File: src/rtl/bit_shift_pkg.sv
// -----------------------------------------------------------------------------
// bit_shift_pkg
// Shared widths and types for the 16-bit left-shift primitive.
//   DATA_W  : operand/result width
//   SHAMT_W : shift-amount width
//   STAGES  : barrel stages; the low STAGES bits of the shift amount drive the
//             barrel, anything above them is an out-of-range shift.
// -----------------------------------------------------------------------------
package bit_shift_pkg;

  localparam int DATA_W  = 16;
  localparam int SHAMT_W = 16;
  localparam int STAGES  = 4;

  typedef logic [DATA_W-1:0]  data_t;
  typedef logic [SHAMT_W-1:0] shamt_t;

  // True when the shift amount can be realised by the barrel (0..DATA_W-1).
  function automatic logic shamt_in_range(input logic [SHAMT_W-1:0] s);
    return (s[SHAMT_W-1:STAGES] == '0);
  endfunction

endpackage

File: src/rtl/bsl16_barrel.sv
// -----------------------------------------------------------------------------
// bsl16_barrel
// Purely combinational 4-stage logical left barrel shifter, zero fill.
// Stage k shifts by 2^k when i_b[k] is set. Shift amounts with any of the
// upper bits set force a zero result.
// Optional overflow detection is compiled in with BIT_SHIFT_LEFT16_OVF_EN.
// Ports:
//   i_a   in  16  operand
//   i_b   in  16  unsigned shift amount
//   o_res out 16  shifted result
//   o_ovf out  1  a '1' bit of i_a was discarded (BIT_SHIFT_LEFT16_OVF_EN only)
// -----------------------------------------------------------------------------
module bsl16_barrel
  import bit_shift_pkg::*;
(
  input  logic [DATA_W-1:0]  i_a,
  input  logic [SHAMT_W-1:0] i_b,
`ifdef BIT_SHIFT_LEFT16_OVF_EN
  output logic               o_ovf,
`endif
  output logic [DATA_W-1:0]  o_res
);

  // w_stage[k] is the value entering stage k; w_stage[STAGES] is the barrel output.
  logic [DATA_W-1:0] w_stage [0:STAGES];
  logic              w_in_range;

`ifdef BIT_SHIFT_LEFT16_OVF_EN
  // w_lost[k]: stage k pushed at least one '1' out of the top of the word.
  logic [STAGES-1:0] w_lost;
`endif

  assign w_stage[0] = i_a;

  genvar k;
  for (k = 0; k < STAGES; k++) begin : g_stage
    localparam int SH = 1 << k;

    assign w_stage[k+1] = i_b[k] ? (w_stage[k] << SH) : w_stage[k];

`ifdef BIT_SHIFT_LEFT16_OVF_EN
    // The SH bits at the top of this stage's input are the ones that fall off.
    // Each discarded bit leaves the word in exactly one stage, so OR-ing the
    // per-stage losses covers every discarded bit of the original operand.
    assign w_lost[k] = i_b[k] & (|w_stage[k][DATA_W-1 -: SH]);
`endif
  end

  assign w_in_range = shamt_in_range(i_b);
  assign o_res      = w_in_range ? w_stage[STAGES] : '0;

`ifdef BIT_SHIFT_LEFT16_OVF_EN
  // Out-of-range shifts discard the whole operand.
  assign o_ovf = w_in_range ? (|w_lost) : (|i_a);
`endif

endmodule

File: src/rtl/bit_shift_left16.sv
// -----------------------------------------------------------------------------
// bit_shift_left16
// Registered 16-bit logical left shifter: out = a << b (zero fill), with
// shift amounts >= 16 giving zero. One cycle latency, one op per cycle, no
// backpressure. Outputs come straight from registers.
// Optional feature macro: BIT_SHIFT_LEFT16_OVF_EN adds the ovf port/register.
// Ports:
//   clk       in   1  clock, rising edge
//   rst       in   1  synchronous active-high reset
//   in_valid  in   1  qualifies a/b this cycle
//   a         in  16  operand
//   b         in  16  unsigned shift amount
//   out_valid out  1  out holds the result of a qualified input
//   out       out 16  registered result
//   ovf       out  1  a '1' bit was shifted out (BIT_SHIFT_LEFT16_OVF_EN only)
// Handshake: in_valid is a one-way strobe; every qualified input produces
// exactly one out_valid pulse one cycle later. There is no ready signal.
// When in_valid is low, out/ovf hold and out_valid drops.
// -----------------------------------------------------------------------------
module bit_shift_left16
  import bit_shift_pkg::*;
(
  input  logic               clk,
  input  logic               rst,
  input  logic               in_valid,
  input  logic [DATA_W-1:0]  a,
  input  logic [SHAMT_W-1:0] b,
  output logic               out_valid,
`ifdef BIT_SHIFT_LEFT16_OVF_EN
  output logic               ovf,
`endif
  output logic [DATA_W-1:0]  out
);

  logic [DATA_W-1:0] w_res;
  logic [DATA_W-1:0] r_out;
  logic              r_out_valid;

`ifdef BIT_SHIFT_LEFT16_OVF_EN
  logic w_ovf;
  logic r_ovf;
`endif

  bsl16_barrel u_barrel (
    .i_a   (a),
    .i_b   (b),
`ifdef BIT_SHIFT_LEFT16_OVF_EN
    .o_ovf (w_ovf),
`endif
    .o_res (w_res)
  );

  // Reset wins over in_valid, so an operation presented during reset is dropped.
  always_ff @(posedge clk) begin
    if (rst) begin
      r_out       <= '0;
      r_out_valid <= 1'b0;
`ifdef BIT_SHIFT_LEFT16_OVF_EN
      r_ovf       <= 1'b0;
`endif
    end else begin
      r_out_valid <= in_valid;
      if (in_valid) begin
        r_out <= w_res;
`ifdef BIT_SHIFT_LEFT16_OVF_EN
        r_ovf <= w_ovf;
`endif
      end
    end
  end

  assign out       = r_out;
  assign out_valid = r_out_valid;
`ifdef BIT_SHIFT_LEFT16_OVF_EN
  assign ovf       = r_ovf;
`endif

endmodule

File: config.mk
export PLATFORM = asap7
export DESIGN_NAME = bit_shift_left16
export DESIGN_NICKNAME = d
export VERILOG_FILES = /design/src/rtl/bit_shift_pkg.sv /design/src/rtl/bsl16_barrel.sv /design/src/rtl/bit_shift_left16.sv
export SDC_FILE = /design/constraint.sdc
export NUM_CORES = 1
export LEC_CHECK = 0
export ABC_AREA = 1
export BUFFER_PORTS_ARGS = -buffer_cell BUFx4_ASAP7_75t_R
export CORE_ASPECT_RATIO = 0.8
export CORE_MARGIN = 3
export CORE_UTILIZATION = 45
export CORNER = WC
export CTS_CLUSTER_SIZE = 40
export DETAILED_ROUTE_END_ITERATION = 16
export GPL_TIMING_DRIVEN = 0
export HOLD_SLACK_MARGIN = 5.0
export PLACE_DENSITY = 0.71
export SETUP_SLACK_MARGIN = 50.0
export SLEW_MARGIN = 20
export SYNTH_ARGS = -nofsm -noshare
export SYNTH_HDL_FRONTEND = slang
export SYNTH_HIERARCHICAL = 1
export SYNTH_MINIMUM_KEEP_SIZE = 0
export SYNTH_SLANG_ARGS = --single-unit
File: constraint.sdc
# times in ps, capacitances in fF
create_clock -name clk -period 400 [get_ports clk]
set_input_delay 0 -clock clk [delete_from_list [all_inputs] [get_ports clk]]
set_output_delay 0 -clock clk [all_outputs]
set_load 0.5 [all_outputs]
File: asap7_excerpts/config.mk
# Some lines of asap7/config.mk
# The design's config.mk overrides what is set with ?=.
export DONT_USE_CELLS          = *x1p*_ASAP7* *xp*_ASAP7*
export DONT_USE_CELLS          += SDF* ICG*
export PLACE_DENSITY ?= 0.60
export MIN_ROUTING_LAYER       ?= M2
export MIN_CLK_ROUTING_LAYER   ?= M4
export MAX_ROUTING_LAYER       ?= M7
File: asap7_excerpts/tech.lef
# Some lines of asap7/lef/asap7_tech_1x_201209.lef
LAYER M2
  TYPE ROUTING ;
  DIRECTION HORIZONTAL ;
  WIDTH 0.018 ;
  PITCH 0.045 0.036 ;
END M2
LAYER M3
  TYPE ROUTING ;
  DIRECTION VERTICAL ;
  PITCH 0.036 ;
  WIDTH 0.018 ;
END M3
LAYER M4
  TYPE ROUTING ;
  DIRECTION HORIZONTAL ;
  PITCH 0.048 ;
  WIDTH 0.024 ;
END M4
LAYER M5
  TYPE ROUTING ;
  DIRECTION VERTICAL ;
  PITCH 0.048 ;
  WIDTH 0.024 ;
END M5
LAYER M6
  TYPE ROUTING ;
  DIRECTION HORIZONTAL ;
  PITCH 0.064 ;
  WIDTH 0.032 ;
END M6
LAYER M7
  TYPE ROUTING ;
  DIRECTION VERTICAL ;
  PITCH 0.064 ;
  WIDTH 0.032 ;
  TYPE ROUTING ;
  DIRECTION VERTICAL ;
END M7
# Some lines of asap7/lef/asap7sc7p5t_28_R_1x_220121a.lef
SITE asap7sc7p5t
  CLASS CORE ;
  SIZE 0.054 BY 0.270 ;
END asap7sc7p5t
File: asap7_excerpts/setRC.tcl
# Some lines of asap7/setRC.tcl
# kohm/um and fF/um, for estimates until the routed wires are extracted.
set_layer_rc -layer M2 -resistance 4.62311E-02 -capacitance 1.84542E-01
set_layer_rc -layer M3 -resistance 3.63251E-02 -capacitance 1.53955E-01
set_layer_rc -layer M4 -resistance 2.03083E-02 -capacitance 1.89434E-01
set_layer_rc -layer M5 -resistance 1.93005E-02 -capacitance 1.71593E-01
set_layer_rc -layer M6 -resistance 1.18619E-02 -capacitance 1.76146E-01
set_layer_rc -layer M7 -resistance 1.25311E-02 -capacitance 1.47030E-01
set_wire_rc -signal -resistance 3.23151E-02 -capacitance 1.73323E-01
set_wire_rc -clock -resistance 5.13971E-02 -capacitance 1.44549E-01
File: asap7_excerpts/cells.lib
/* An excerpt, not the whole library; the values are those that the flow read. It holds, for a
   selection of cell families, the type with the most instances after synthesis (run 1). Some cells
   of the worst setup path after layout (run 1) are included. Delay tables are given for some arcs
   of that path, cut to the rows and columns near its slews and loads. All files have the units and
   conditions of the first. Other cells, attributes and tables are omitted. */
/* asap7/lib/NLDM/asap7sc7p5t_AO_RVT_SS_nldm_211120.lib.gz */
library (asap7sc7p5t_AO_RVT_SS_nldm_211120) {
  delay_model : table_lookup;
  capacitive_load_unit (1,ff);
  leakage_power_unit : "1pW";
  time_unit : "1ps";
  voltage_unit : "1V";
  input_threshold_pct_fall : 50;
  input_threshold_pct_rise : 50;
  nom_temperature : 100;
  nom_voltage : 0.63;
  output_threshold_pct_fall : 50;
  output_threshold_pct_rise : 50;
  slew_lower_threshold_pct_fall : 10;
  slew_lower_threshold_pct_rise : 10;
  slew_upper_threshold_pct_fall : 90;
  slew_upper_threshold_pct_rise : 90;
  operating_conditions (PVT_0P63V_100C) {
    process : 1;
    temperature : 100;
    voltage : 0.63;
  }
  lu_table_template (delay_template_7x7_x1) {
    variable_1 : input_net_transition;
    variable_2 : total_output_net_capacitance;
  }
  cell (AOI21x1_ASAP7_75t_R) {
    area : 0.11664;
    leakage_power () {
      value : 1808.77;
    }
    pin (Y) {
      direction : output;
      function : "(!A1 * !B) + (!A2 * !B)";
      timing () {
        related_pin : "A1";
        timing_sense : negative_unate;
        timing_type : combinational;
        cell_rise (delay_template_7x7_x1) {
          index_1 ("20, 40");
          index_2 ("0.36, 0.72, 1.44");
          values ( \
            "15.4834, 18.0804, 22.9073", \
            "18.338, 21.5428, 27.2015" \
          );
        }
      }
    }
    pin (A1) {
      direction : input;
      capacitance : 1.02945;
      rise_capacitance : 1.02081;
      fall_capacitance : 1.02945;
    }
    pin (A2) {
      direction : input;
      capacitance : 0.885352;
      rise_capacitance : 0.885352;
      fall_capacitance : 0.883103;
    }
    pin (B) {
      direction : input;
      capacitance : 1.06635;
      rise_capacitance : 1.06635;
      fall_capacitance : 1.06424;
    }
  }
}
/* asap7/lib/NLDM/asap7sc7p5t_INVBUF_RVT_SS_nldm_220122.lib.gz */
library (asap7sc7p5t_INVBUF_RVT_SS_nldm_211120) {
  lu_table_template (delay_template_7x7_x1) {
    variable_1 : input_net_transition;
    variable_2 : total_output_net_capacitance;
  }
  cell (BUFx2_ASAP7_75t_R) {
    area : 0.0729;
    pin (Y) {
      direction : output;
      function : "A";
      timing () {
        related_pin : "A";
        timing_sense : positive_unate;
        timing_type : combinational;
        cell_rise (delay_template_7x7_x1) {
          index_1 ("20, 40, 80");
          index_2 ("1.44, 2.88");
          values ( \
            "29.897, 35.1704", \
            "36.702, 41.9959", \
            "46.8935, 52.3365" \
          );
        }
      }
    }
    pin (A) {
      direction : input;
      capacitance : 0.5065;
      rise_capacitance : 0.5065;
      fall_capacitance : 0.506375;
    }
  }
  cell (BUFx3_ASAP7_75t_R) {
    area : 0.08748;
    pin (Y) {
      direction : output;
      function : "A";
      timing () {
        related_pin : "A";
        timing_sense : positive_unate;
        timing_type : combinational;
        cell_rise (delay_template_7x7_x1) {
          index_1 ("40, 80");
          index_2 ("5.76, 11.52");
          values ( \
            "44.2903, 56.9299", \
            "54.324, 67.0602" \
          );
        }
      }
    }
    pin (A) {
      direction : input;
      capacitance : 0.587707;
      rise_capacitance : 0.587656;
      fall_capacitance : 0.587707;
    }
  }
  cell (INVx1_ASAP7_75t_R) {
    area : 0.04374;
    leakage_power () {
      value : 707.158;
    }
    pin (Y) {
      direction : output;
      function : "!A";
    }
    pin (A) {
      direction : input;
      capacitance : 0.578766;
      rise_capacitance : 0.578766;
      fall_capacitance : 0.578112;
    }
  }
}
/* asap7/lib/NLDM/asap7sc7p5t_OA_RVT_SS_nldm_211120.lib.gz */
library (asap7sc7p5t_OA_RVT_SS_nldm_211120) {
  lu_table_template (delay_template_7x7_x1) {
    variable_1 : input_net_transition;
    variable_2 : total_output_net_capacitance;
  }
  cell (OAI21x1_ASAP7_75t_R) {
    area : 0.11664;
    pin (Y) {
      direction : output;
      function : "(!A1 * !A2) + (!B)";
      timing () {
        related_pin : "A2";
        timing_sense : negative_unate;
        timing_type : combinational;
        cell_rise (delay_template_7x7_x1) {
          index_1 ("20, 40");
          index_2 ("0.72, 1.44");
          values ( \
            "18.913, 23.5581", \
            "23.016, 28.2691" \
          );
        }
      }
    }
    pin (A1) {
      direction : input;
      capacitance : 1.02824;
      rise_capacitance : 1.02824;
      fall_capacitance : 1.01848;
    }
    pin (A2) {
      direction : input;
      capacitance : 0.874367;
      rise_capacitance : 0.874367;
      fall_capacitance : 0.872499;
    }
    pin (B) {
      direction : input;
      capacitance : 1.16756;
      rise_capacitance : 1.16664;
      fall_capacitance : 1.16756;
    }
  }
}
/* asap7/lib/NLDM/asap7sc7p5t_SIMPLE_RVT_SS_nldm_211120.lib.gz */
library (asap7sc7p5t_SIMPLE_RVT_SS_nldm_211120) {
  lu_table_template (delay_template_7x7_x1) {
    variable_1 : input_net_transition;
    variable_2 : total_output_net_capacitance;
  }
  cell (NAND2x1_ASAP7_75t_R) {
    area : 0.08748;
    leakage_power () {
      value : 1019.9;
    }
    pin (Y) {
      direction : output;
      function : "(!A) + (!B)";
      timing () {
        related_pin : "A";
        timing_sense : negative_unate;
        timing_type : combinational;
        cell_fall (delay_template_7x7_x1) {
          index_1 ("10, 20, 40");
          index_2 ("0.72, 1.44, 2.88");
          values ( \
            "12.0322, 15.2586, 21.6163", \
            "14.6827, 18.1063, 24.5065", \
            "18.3263, 22.4295, 29.7093" \
          );
        }
      }
    }
    pin (A) {
      direction : input;
      capacitance : 0.924899;
      rise_capacitance : 0.924899;
      fall_capacitance : 0.89242;
    }
    pin (B) {
      direction : input;
      capacitance : 0.924444;
      rise_capacitance : 0.924352;
      fall_capacitance : 0.924444;
    }
  }
  cell (NAND3x1_ASAP7_75t_R) {
    area : 0.16038;
    pin (Y) {
      direction : output;
      function : "(!A) + (!B) + (!C)";
      timing () {
        related_pin : "B";
        timing_sense : negative_unate;
        timing_type : combinational;
        cell_rise (delay_template_7x7_x1) {
          index_1 ("10, 20, 40, 80");
          index_2 ("0.72, 1.44");
          values ( \
            "19.4659, 24.2594", \
            "22.8095, 27.6863", \
            "29.8894, 35.0387", \
            "40.4237, 47.2895" \
          );
        }
      }
    }
    pin (A) {
      direction : input;
      capacitance : 1.2053;
      rise_capacitance : 1.2042;
      fall_capacitance : 1.2053;
    }
    pin (B) {
      direction : input;
      capacitance : 1.17111;
      rise_capacitance : 1.17111;
      fall_capacitance : 1.12726;
    }
    pin (C) {
      direction : input;
      capacitance : 1.11928;
      rise_capacitance : 1.11928;
      fall_capacitance : 1.06684;
    }
  }
}
# [Cells and area after synthesis (run 1), for the excerpt's cell types]
[synth_cells_by_type] cell_type="NAND2x1" count=77 total_area_um2=6.736
[synth_cells_by_type] cell_type="AOI21x1" count=36 total_area_um2=4.199
[synth_cells_by_type] cell_type="INVx1" count=22 total_area_um2=0.962
[synth_cells_by_type] cell_type="OAI21x1" count=20 total_area_um2=2.333
[synth_cells_by_type] cell_type="NAND3x1" count=6 total_area_um2=0.962
[synth_cells_by_type] cell_type="BUFx3" count=5 total_area_um2=0.437
[synth_cells_by_type] cell_type="other types (18)" count=78 total_area_um2=11.956
[synth_cells_by_type] cell_type="all cells" count=244 total_area_um2=27.585

# [Worst setup path after layout (run 1), arc by arc]
# With extracted wires. A load is pins plus wire; the timer also models wire resistance, so a delay can differ from the table's value at that load.
[layout_path_start] path_type="input-to-reg" input_arrival_ps=0.0
[layout_path_arcs] cell_type="BUFx4" arc="A -> Y" edges="rise -> rise" input_wire_delay_ps=0.1 in_slew_ps=0.2 fanout=2 load_cap_fF=1.59 cell_delay_ps=29.2 out_arrival_ps=29.3
[layout_path_arcs] cell_type="BUFx4f" arc="A -> Y" edges="rise -> rise" input_wire_delay_ps=0.1 in_slew_ps=16.3 fanout=10 load_cap_fF=9.91 cell_delay_ps=39.0 out_arrival_ps=68.3
[layout_path_arcs] cell_type="BUFx3" arc="A -> Y" edges="rise -> rise" input_wire_delay_ps=1.2 in_slew_ps=42.9 fanout=10 load_cap_fF=11.33 cell_delay_ps=56.6 out_arrival_ps=126.2
[layout_path_arcs] cell_type="OAI21x1" arc="B -> Y" edges="rise -> fall" input_wire_delay_ps=1.6 in_slew_ps=62.1 fanout=1 load_cap_fF=1.58 cell_delay_ps=31.0 out_arrival_ps=158.7
[layout_path_arcs] cell_type="NAND3x1" arc="B -> Y" edges="fall -> rise" input_wire_delay_ps=0.2 in_slew_ps=33.3 fanout=1 load_cap_fF=1.26 cell_delay_ps=31.3 out_arrival_ps=190.2
[layout_path_arcs] cell_type="NAND2x1" arc="A -> Y" edges="rise -> fall" input_wire_delay_ps=0.1 in_slew_ps=38.4 fanout=1 load_cap_fF=0.96 cell_delay_ps=19.3 out_arrival_ps=209.7
[layout_path_arcs] cell_type="OAI21x1" arc="A2 -> Y" edges="fall -> rise" input_wire_delay_ps=0.1 in_slew_ps=25.0 fanout=1 load_cap_fF=1.26 cell_delay_ps=23.5 out_arrival_ps=233.2
[layout_path_arcs] cell_type="NAND2x1" arc="B -> Y" edges="rise -> fall" input_wire_delay_ps=0.2 in_slew_ps=32.0 fanout=1 load_cap_fF=1.25 cell_delay_ps=19.3 out_arrival_ps=252.7
[layout_path_arcs] cell_type="AOI21x1" arc="A1 -> Y" edges="fall -> rise" input_wire_delay_ps=0.1 in_slew_ps=21.3 fanout=1 load_cap_fF=0.56 cell_delay_ps=17.2 out_arrival_ps=270.0
[layout_path_arcs] cell_type="BUFx2" arc="A -> Y" edges="rise -> rise" input_wire_delay_ps=0.0 in_slew_ps=29.5 fanout=1 load_cap_fF=0.64 cell_delay_ps=30.2 out_arrival_ps=300.2
[layout_path_end] arrival_time_ps=300.3 required_ps=448.9 slack_ps=148.6

==> run metrics, run 1 <==
sequential share of power=37.3%; HP Start=in_valid; CP Capture Type=flip-flop; grt ovf=0; Longest Clk Path Bufs=2; pwr/cell area=3040 nW/µm²; fraction of layout cells with a size suffix above 1=33.1%; switching pwr=0.0000336 W; DRT antenna net count=0; Unique masters post-synth=24; Post-Syn Area=27.6 µm²; Hold Path Sink=out[15]; Area contributors post-synth=NAND2x1 (24%), DFFHQNx1 (18%), AOI21x1 (15%); port bufs=48; VDD IR-drop max=0.000931 V; max cap viols=0; final RePlAce weighted congestion=0.541; area growth from synthesis to layout=26.2%; I/O Pins=52; die area=192 µm²; RSZ-0062 raised after global routing=false; first-pass GRT wire length=938 µm; Power Internal=0.0000718 W; Layout Nets=338; Tcrit/Tclk final=62.8%; Clock Tree Root=BUFx2; capture point of the worst reg-to-reg path=out[15]; status=complete, no violations; vias in the first global route=2021; die height=13.0 µm; final worst slack=149 ps; buffers and inverters on the worst path=4; Post-DP Area=33.9 µm²; skew final=0 ps; cell family with most CP delay=buffers and inverters; fin. max-slew vios=0; CP Cell Sequence=BUFx4, BUFx4f, BUFx3, OAI21x1, NAND3x1, NAND2x1, OAI21x1, NAND2x1, AOI21x1, BUFx2; Via density=5.70; critical path launch point type=primary input; final instance area=34.8 µm²; post-CTS sizing=0; area leader, netlist=NAND2x1; DR pass1 iterations=2; hold path depth=5; Worst R2R Start=out[15]; Mapped Nets=279; worst-margin pin slew=75.5 ps; htree depth=1; part of the power in the clock network=25.4%; CTS tree=built; CTS buffer count=3; combinational share of power=37.4%; Starting Density=47.0%; Synth top area share=24.4%; vias=2007; max incr delay on CP=57 ps; fin crit period=251 ps; Slew HR=76.4%; initial drt markers=53; Worst R2R Setup Slack=215 ps; CP max-delay cell=BUFx3; synth warn=33; sequential element share of the synthesized area=18.0%; final setup fails=0; WS Path Type=in -> reg; DIE WIDTH=14.8 µm; r2r worst-path depth=4; core area=58.7 µm²; largest net degree at the start of global routing=11; Clock transition at path regs=50 ps; num rows=25; Post-Place Setup Slack=90.3 ps; Ant. Diodes=0; leakage=475 nW; Synth Instances=244; switching portion of total power=31.7%; half-perimeter wire length after placement=524 µm; Yosys reg bits=17; fmax=3980 MHz; worst path arrival time=300 ps; Worst-Skew Late Latency=67 ps; TritonCTS Sinks=17; final hold violation count=0; CP Max Fanout=10; Setup TNS Final=0 ps; Routed WL per cell=1.63 µm; Avg Synthesized Cell Area=0.113 µm²; DRC viols=0; WL final=574 µm; overall routing resource usage=3.78%; required time worst endpoint=449 ps; min-delay worst type=in -> reg
cell families (layout without fill, tap and decap cells):
| group | Yosys count | count (layout) | synth area share [%] |
|---|---|---|---|
| DFF | 17 | 17 | 18.0 |
| AOI/OAI and AO/OA | 63 | 63 | 26.1 |
| and+or+nand+nor | 124 | 124 | 42.2 |
| buffers and inverters | 40 | 98 | 13.7 |
sequential cells by signal (all words and copies together) (netlist names):
| signal | count |
|---|---|
| out | 16 |
| out_valid | 1 |
cell usage in the layout, fill, tap and decap left out, types with 4 or more instances in the layout:
cell type  synthesis  routed
AND3x1             5       5
OAI21x1           20      20
AOI21x1           36      36
BUFx2              0       9
BUFx12f            5       5
DFFHQNx1          17      17
BUFx4              0      48
INVx1             22      22
BUFx3              5       5
AND2x2            15      15
NOR2x1            14      14
NAND2x1           77      77
OA21x2             4       4
NAND3x1            6       6
per-layer routing:
metal | part of all wire (%) | wire length (µm) | track usage (%)
M7 | 0 | 0 | 0
M6 | 0 | 0 | 0
M5 | 8.2 | 47 | 1.83
M4 | 17 | 97 | 3.29
M3 | 39 | 223 | 6.16
M2 | 36 | 205 | 7.50
worst max-delay path by stage:
stage	startpoint	end	slack, ps	cells past startpoint
final	b[1]	out[15]	149	10
after global placement	b[4]	out[13]	92	10
after global routing	b[1]	out[15]	138	10
after floorplan	b[0]	out[12]	145	10
after detailed placement	b[12]	out[13]	90	11
after CTS	b[1]	out[15]	151	10
final cells by class:
type	count	area, µm²
fill	341	23.9
multi-input combinational	187	18.9
timing repair buffer	54	5.34
sequential	17	4.96
buffer	15	2.42
tap	50	1.46
inverter	25	1.36
clock buffer	4	0.423
tightest hold or removal path, cell delays in order:
cell and delay (ps):
BUFx2 27, BUFx12f 26, NAND2x1 18, AOI21x1 14, BUFx2 28
power groups by stage:
stage                     clock network [W]  registers, W   logic, W
after floorplan                           0     0.0000412  0.0000286
after global placement                    0     0.0000412  0.0000389
after detailed placement                  0     0.0000412  0.0000390
after CTS                         0.0000268     0.0000394  0.0000398
after global routing              0.0000285     0.0000394  0.0000414
final                             0.0000268     0.0000394  0.0000395
through the flow:
| step | cells | utilization, % | hold slack (ps) | power [W] |
|---|---|---|---|---|
| finish | 352 | 59.3 | 18.2 | 0.000106 |
| global route | 352 | 59.3 | 20.2 | 0.000109 |
| CTS | 352 | 59.3 | 18.9 | 0.000106 |
| detailed placement | 342 | 57.8 | 35.4 | 0.0000802 |
| global placement | 342 | 57.8 | 35.0 | 0.0000800 |
| floorplan | 244 | - | 30.5 | 0.0000697 |
cell usage after synthesis (all sizes together):
cell type	number
AND2	17
AND3	5
AO21	3
AOI21	36
BUF	15
DFFHQN	17
INV	25
NAND2	78
NAND3	6
NOR2	16
NOR3	1
OA21	4
OAI21	20
OR3	1
timing repair:
action	in CTS	in global routing
hold buffers	6	0
endpoints found under the hold margin	17	0
setup buffers	0	0
No activity file was read; power rests on OpenSTA's default activity.
==> run 2, diff against run 1 <==
--- a/config.mk
+++ b/config.mk
@@ -5,7 +5,7 @@
 export SDC_FILE = /design/constraint.sdc
 export NUM_CORES = 1
 export LEC_CHECK = 0
-export ABC_AREA = 1
+export ABC_AREA = 0
 export BUFFER_PORTS_ARGS = -buffer_cell BUFx4_ASAP7_75t_R
 export CORE_ASPECT_RATIO = 0.8
 export CORE_MARGIN = 3
@@ -15,7 +15,7 @@
 export DETAILED_ROUTE_END_ITERATION = 16
 export GPL_TIMING_DRIVEN = 0
 export HOLD_SLACK_MARGIN = 5.0
-export PLACE_DENSITY = 0.71
+export PLACE_DENSITY = 0.75
 export SETUP_SLACK_MARGIN = 50.0
 export SLEW_MARGIN = 20
 export SYNTH_ARGS = -nofsm -noshare
==> constraint.sdc (replaced) <==
# times in ps, capacitances in fF
create_clock -name clk -period 230 [get_ports clk]
set_input_delay 0 -clock clk [delete_from_list [all_inputs] [get_ports clk]]
set_output_delay 0 -clock clk [all_outputs]
set_load 0.5 [all_outputs]
==> run 2 against run 1 <==
The run now ends with negative setup slack unresolved. Combinational power up 56%. Core utilization up 8.0 points. Critical path depth down 1. Worst hold slack worse by 3.7 ps. Non-clock buffer count up 15. Flip-flop and latch count unchanged. Synthesized area down 17%. Via count up 2.5%. Final cell count down 5.1%. Largest cell class unchanged. Highest routed layer unchanged.
==> run metrics, run 2 <==
CP Cell Sequence=BUFx6f, OR4x1, OR5x1, OR3x1, BUFx6f, OA221x2, AOI21x1, AND2x2, OA21x2 (was BUFx4, BUFx4f, BUFx3, OAI21x1, NAND3x1, NAND2x1, OAI21x1, NAND2x1, AOI21x1, BUFx2); M4 wire len=120 µm (was 97 µm); combinational share of power=34.8% (was 37.4%); ys async rst share=0% (unchanged); fraction of layout cells with a size suffix above 1=55.9% (was 33.1%); critical path launch point type=primary input (unchanged); failing checks=negative setup slack; grt ovf=0 (unchanged); DIE WIDTH=14.0 µm (was 14.8 µm); Primary FF master, synth=DFFHQNx1 (unchanged); DRT M2 WL=201 µm (was 205 µm); Power Internal=0.000128 W (was 0.0000718 W); hold path depth=3 (was 5); core area=47.2 µm² (was 58.7 µm²); part of the power in the clock network=26.2% (was 25.4%); largest net degree at the start of global routing=11 (unchanged); skew final=0 ps (unchanged); max incr delay on CP=66 ps (was 57 ps); final worst slack=-92.2 ps (was 149 ps); num rows=22 (was 25); final setup fails=16 (was 0); Area contributors post-synth=DFFHQNx1 (22%), OA21x2 (13%), OA211x2 (11%) (was NAND2x1 (24%), DFFHQNx1 (18%), AOI21x1 (15%)); Starting Density=48.7% (was 47.0%); Clock Tree Root=BUFx2 (unchanged); max FFs per register=16 (unchanged); final RePlAce weighted congestion=0.500 (was 0.541); Tcrit/Tclk final=140%; sequential element share of the synthesized area=21.6% (was 18.0%); most common cell after layout, fill and taps aside=INVx1 (was NAND2x1); CP max-delay cell=OR5x1 (was BUFx3); vias=2057 (was 2007); VDD IR-drop max=0.00253 V (was 0.000931 V); sequential share of power=39.0% (was 37.3%); CP Max Fanout=5 (was 10); Synth Instances=218 (was 244); TritonCTS Sinks=17 (unchanged); Unique masters post-synth=23 (was 24); buffers and inverters on the worst path=2 (was 4); HP Start=in_valid (unchanged); Routed WL per cell=1.75 µm (was 1.63 µm); htree depth=1 (unchanged); Slew HR=67.5% (was 76.4%); DR pass1 iterations=2 (unchanged); Worst-Skew Late Latency=67 ps (about the same); half-perimeter wire length after placement=493 µm (was 524 µm); M3 wire length=222 µm (was 223 µm); overall routing resource usage=4.10% (was 3.78%); vias in the first global route=1974 (was 2021); fin. max-slew vios=0 (unchanged); first-pass GRT wire length=919 µm (was 938 µm); Layout Nets=326 (was 338); cell with the most instances after synthesis=INVx1 (was NAND2x1); fmax=3100 MHz; worst path arrival time=367 ps (was 300 ps); Longest Clk Path Bufs=2 (unchanged); Post-synth top cells=INVx1 (38), OA21x2 (30), NOR2x1 (22), OA211x2 (21) (was NAND2x1 (77), AOI21x1 (36), INVx1 (22), OAI21x1 (20), DFFHQNx1 (17)); top layer in use=M5 (unchanged); Mapped Nets=253 (was 279); Post-Syn Area=22.9 µm² (was 27.6 µm²); final instance area=31.7 µm² (was 34.8 µm²); switching pwr=0.0000483 W (was 0.0000336 W); capture point of the worst reg-to-reg path=out[15] (unchanged); switching portion of total power=27.3% (was 31.7%); pwr/cell area=5580 nW/µm² (was 3040 nW/µm²); Worst R2R Start=out[15] (unchanged); status=finished with violations (was complete, no violations); WL final=583 µm (was 574 µm); WS Path Type=in -> reg (unchanged); final hold violation count=0 (unchanged); synth warn=33 (unchanged); CTS buffer count=3 (unchanged); Clock transition at path regs=50 ps (about the same); crit-path most repeated cell=BUFx6f; fin crit period=322 ps; die area=173 µm² (was 192 µm²); r2r worst-path depth=3 (was 4); Avg Synthesized Cell Area=0.105 µm² (was 0.113 µm²); worst-margin pin slew=104 ps (was 75.5 ps); most frequent cells in the layout=INVx1 (38), OA21x2 (30), BUFx2 (28), BUFx4 (28), NOR2x1 (22) (was NAND2x1 (77), BUFx4 (48), AOI21x1 (36)); Synth top area share=21.6% (was 24.4%); Via density=6.16 (was 5.70); Setup TNS Final=-1272 ps (was 0 ps); RSZ-0062 raised after global routing=true (was false); Yosys reg bits=17 (unchanged); Hold Path Sink=out_valid (was out[15]); Worst R2R Setup Slack=42 ps (was 215 ps); DRC viols=0 (unchanged); cell family with most CP delay=simple AND/OR/NAND/NOR gates (was buffers and inverters); I/O Pins=52 (unchanged); leakage=478 nW (was 475 nW); DRT antenna net count=0 (unchanged); Ant. Diodes=0 (unchanged); die height=12.4 µm (was 13.0 µm); min-delay worst type=in -> reg (unchanged); required time worst endpoint=275 ps (was 449 ps); CP Capture Type=flip-flop (unchanged); area growth from synthesis to layout=38.2% (was 26.2%); port bufs=49 (was 48); area leader, netlist=DFFHQNx1 (was NAND2x1); max cap viols=0 (unchanged); CTS tree=built (unchanged); Post-DP Area=29.5 µm² (was 33.9 µm²); initial drt markers=33 (was 53)
[run 2: logic make-up (layout without fill, tap and decap cells)]
group | Yosys count | after routing | share of synthesized area [%]
flops | 17 | 17 | 21.6
buf+inv | 55 | 127 | 14.7
simple gates | 76 | 76 | 29.4
compound gates | 70 | 70 | 34.3
[run 2: area by class of cell]
type	instances	area, µm²
repair buffers	68	6.75
plain buffers	16	1.98
multi-input cells	146	14.6
flip-flops and latches	17	4.96
well taps	44	1.28
inverters	39	1.72
fillers	280	15.4
clock buffers	4	0.423
[run 2: how the worst max path moves through the flow]
| stage | to | slack [ps] | start | cells past startpoint |
|---|---|---|---|---|
| 6_report | out[10] | -92 | b[12] | 9 |
| 5_1_grt | out[10] | -100 | b[12] | 9 |
| 4_1_cts | out[10] | -101 | b[12] | 9 |
| 3_5_place_dp | out[10] | -179 | b[11] | 9 |
| 3_3_place_gp | out[10] | -177 | b[11] | 9 |
| 2_1_floorplan | out[10] | -130 | b[11] | 8 |
[run 2: per-layer routing]
layer,vias to the layer above,global-route usage [%]
M1,871,-
M2,1044,7.90
M3,124,6.63
M4,18,3.86
M5,0,2.05
M6,0,0
M7,-,0
[run 2: stage by stage]
step	utilization [%]	instances	hold slack [ps]	total power, W	setup slack (ps)
final	67.3	334	14.6	0.000177	-92.2
after global routing	67.3	334	12.0	0.000182	-100
after CTS	67.3	334	13.8	0.000177	-101
after detailed placement	62.6	311	58.7	0.000132	-179
after global placement	62.6	311	59.6	0.000132	-177
after floorplan	-	218	20.6	0.000113	-130
[run 2: worst reg2reg max path: stages, from the launching register on]
cell	delay (ps)
DFFHQNx1	90
BUFx2	38
NOR2x1	15
OA21x2	32
[run 2: power groups by stage]
stage / sequential, W / combinational [W] / clock (W)
after global routing: 0.0000691 / 0.0000643 / 0.0000485
final: 0.0000691 / 0.0000616 / 0.0000463
after floorplan: 0.0000721 / 0.0000414 / 0
after detailed placement: 0.0000721 / 0.0000600 / 0
after global placement: 0.0000721 / 0.0000599 / 0
after CTS: 0.0000691 / 0.0000614 / 0.0000469
[run 2: timing repair]
item                                    CTS  global route
setup buffers                            16             0
pin swaps                                 8             7
hold buffers                              2             0
gates cloned                              1             0
resized for setup                        23             1
hold endpoints to repair                  7             0
endpoints found under the setup margin   33            33
==> run 3, diff against run 2 <==
--- a/config.mk
+++ b/config.mk
@@ -23,3 +23,4 @@
 export SYNTH_HIERARCHICAL = 1
 export SYNTH_MINIMUM_KEEP_SIZE = 0
 export SYNTH_SLANG_ARGS = --single-unit
+export TNS_END_PERCENT = 30
==> run 3 against run 2 <==
The run still ends with negative setup slack unresolved. Die area unchanged. Clock-buffer cell count stayed put. Sequential share of layout area grew 0.66 points. Core utilization fell by 2.7 points. Critical endpoint unchanged. Largest power group unchanged.
==> run metrics, run 3 (synthesis gave the netlist of run 2 again) <==
I/O Pins=52 (unchanged); half-perimeter wire length after placement=494 µm (was 493 µm); CP Cell Sequence=BUFx12f, OR4x1, OR5x1, OR3x1, BUFx6f, OA221x2, AOI21x1, AND2x2, OA21x2 (was BUFx6f, OR4x1, OR5x1, OR3x1, BUFx6f, OA221x2, AOI21x1, AND2x2, OA21x2); CP Max Fanout=5 (unchanged); min-delay worst type=in -> reg (unchanged); fin. max-slew vios=0 (unchanged); most common cell after layout, fill and taps aside=INVx1 (unchanged); grt ovf=0 (unchanged); CTS buffer count=3 (unchanged); final worst slack=-96.2 ps (was -92.2 ps); max incr delay on CP=67 ps (was 66 ps); DRC viols=0 (unchanged); Ant. Diodes=0 (unchanged); critical path launch point type=primary input (unchanged); final setup fails=16 (unchanged); Clock transition at path regs=50 ps (about the same); htree depth=1 (unchanged); area growth from synthesis to layout=32.7% (was 38.2%); DR pass1 iterations=3 (was 2); Starting Density=48.7% (unchanged); Worst R2R Setup Slack=67 ps (was 42 ps); status=finished with violations (unchanged); VDD IR-drop max=0.00224 V (was 0.00253 V); Layout Nets=310 (was 326); worst-margin pin slew=104 ps (about the same); fin crit period=326 ps (was 322 ps); Post-CTS Setup Bufs=0 (was 16); Slew HR=67.4% (was 67.5%); Via density=6.23 (was 6.16); initial drt markers=64 (was 33); final total power=0.000175 W (was 0.000177 W); first-pass GRT wire length=898 µm (was 919 µm); core area=47.2 µm² (unchanged); buffers and inverters on the worst path=2 (unchanged); die height=12.4 µm (unchanged); CTS tree=built (unchanged); largest net degree at the start of global routing=11 (unchanged); die area=173 µm² (unchanged); Clock Tree Root=BUFx2 (unchanged); DRT antenna net count=0 (unchanged); CP max-delay cell=OR5x1 (unchanged); most frequent cells in the layout=INVx1 (38), OA21x2 (30), BUFx4 (28) (was INVx1 (38), OA21x2 (30), BUFx2 (28), BUFx4 (28), NOR2x1 (22)); Tcrit/Tclk final=142% (was 140%); vias in the first global route=1901 (was 1974); cell family with most CP delay=simple AND/OR/NAND/NOR gates (unchanged); fmax=3070 MHz (was 3100 MHz); vias=1980 (was 2057); DIE WIDTH=14.0 µm (unchanged); hold_ws=15.3 ps (was 14.6 ps); Worst-Skew Late Latency=66 ps (was 67 ps); CP Capture Type=flip-flop (unchanged); RSZ-0062 raised after global routing=true (unchanged); leakage=451 nW (was 478 nW); TritonCTS Sinks=17 (unchanged); max cap viols=0 (unchanged); max FFs per register=16 (unchanged); overall routing resource usage=3.99% (was 4.10%); WL final=566 µm (was 583 µm); final hold violation count=0 (unchanged); Routed WL per cell=1.78 µm (was 1.75 µm); skew final=0 ps (unchanged); required time worst endpoint=274 ps (was 275 ps); worst path arrival time=370 ps (was 367 ps); num rows=22 (unchanged); fraction of layout cells with a size suffix above 1=53.3% (was 55.9%); final RePlAce weighted congestion=0.497 (was 0.500); WS Path Type=in -> reg (unchanged); Longest Clk Path Bufs=2 (unchanged); failing checks=negative setup slack (unchanged); port bufs=49 (unchanged); pwr/cell area=5760 nW/µm² (was 5580 nW/µm²)
==> run 3: repair_timing <==
action                                  in CTS  in global routing
hold endpoints to repair                     7                  0
hold buffers                                 2                  0
endpoints found under the setup margin      33                 33
pin swaps                                    6                  4
cloned                                       1                  0
gates resized for setup                     23                  3
==> run 3: per-stage QoR <==
step	cell area, µm²	utilization [%]	setup TNS [ps]	worst slack, ps	cells
global route	30.4	64.6	-1390	-103	318
CTS	30.3	64.2	-1394	-102	318
floorplan	23.0	-	-1892	-130	218
global placement	29.3	62.1	-2645	-179	311
finish	30.4	64.6	-1293	-96.2	318
detailed placement	29.3	62.1	-2692	-182	311
==> run 3: where the power goes <==
group	switching [W]	internal, W	leakage [nW]
Sequential	0.000000258	0.0000689	43.1
Clock	0.0000211	0.0000247	7.07
Combinational	0.0000262	0.0000340	401
==> run 3: worst paths after layout <==
kind	to	depth (start not counted)	startpoint
worst min register to register	out[11]	2	out[11]
worst min-delay path	out_valid	3	in_valid
worst max-delay path	out[10]	9	b[12]
worst max register to register	out[4]	2	out[4]
==> run 3: worst register-to-register path: stages (launching register included) <==
cell	delay (ps)
DFFHQNx1	96
NOR2x1	21
OA21x2	33
==> run 3: area by class of cell <==
type	instances	area [µm²]
Sequential cell	17	4.96
Buffer	16	1.75
Fill cell	273	16.7
Timing Repair Buffer	52	5.70
Clock buffer	4	0.423
Multi-Input combinational cell	146	14.6
Inverter	39	1.72
Tap cell	44	1.28
==> run 3: layer usage <==
metal	wire [µm]	global-route usage (%)
M5	40	1.98
M6	0	0
M2	194	8.08
M3	210	6.29
M4	120	3.54
M7	0	0
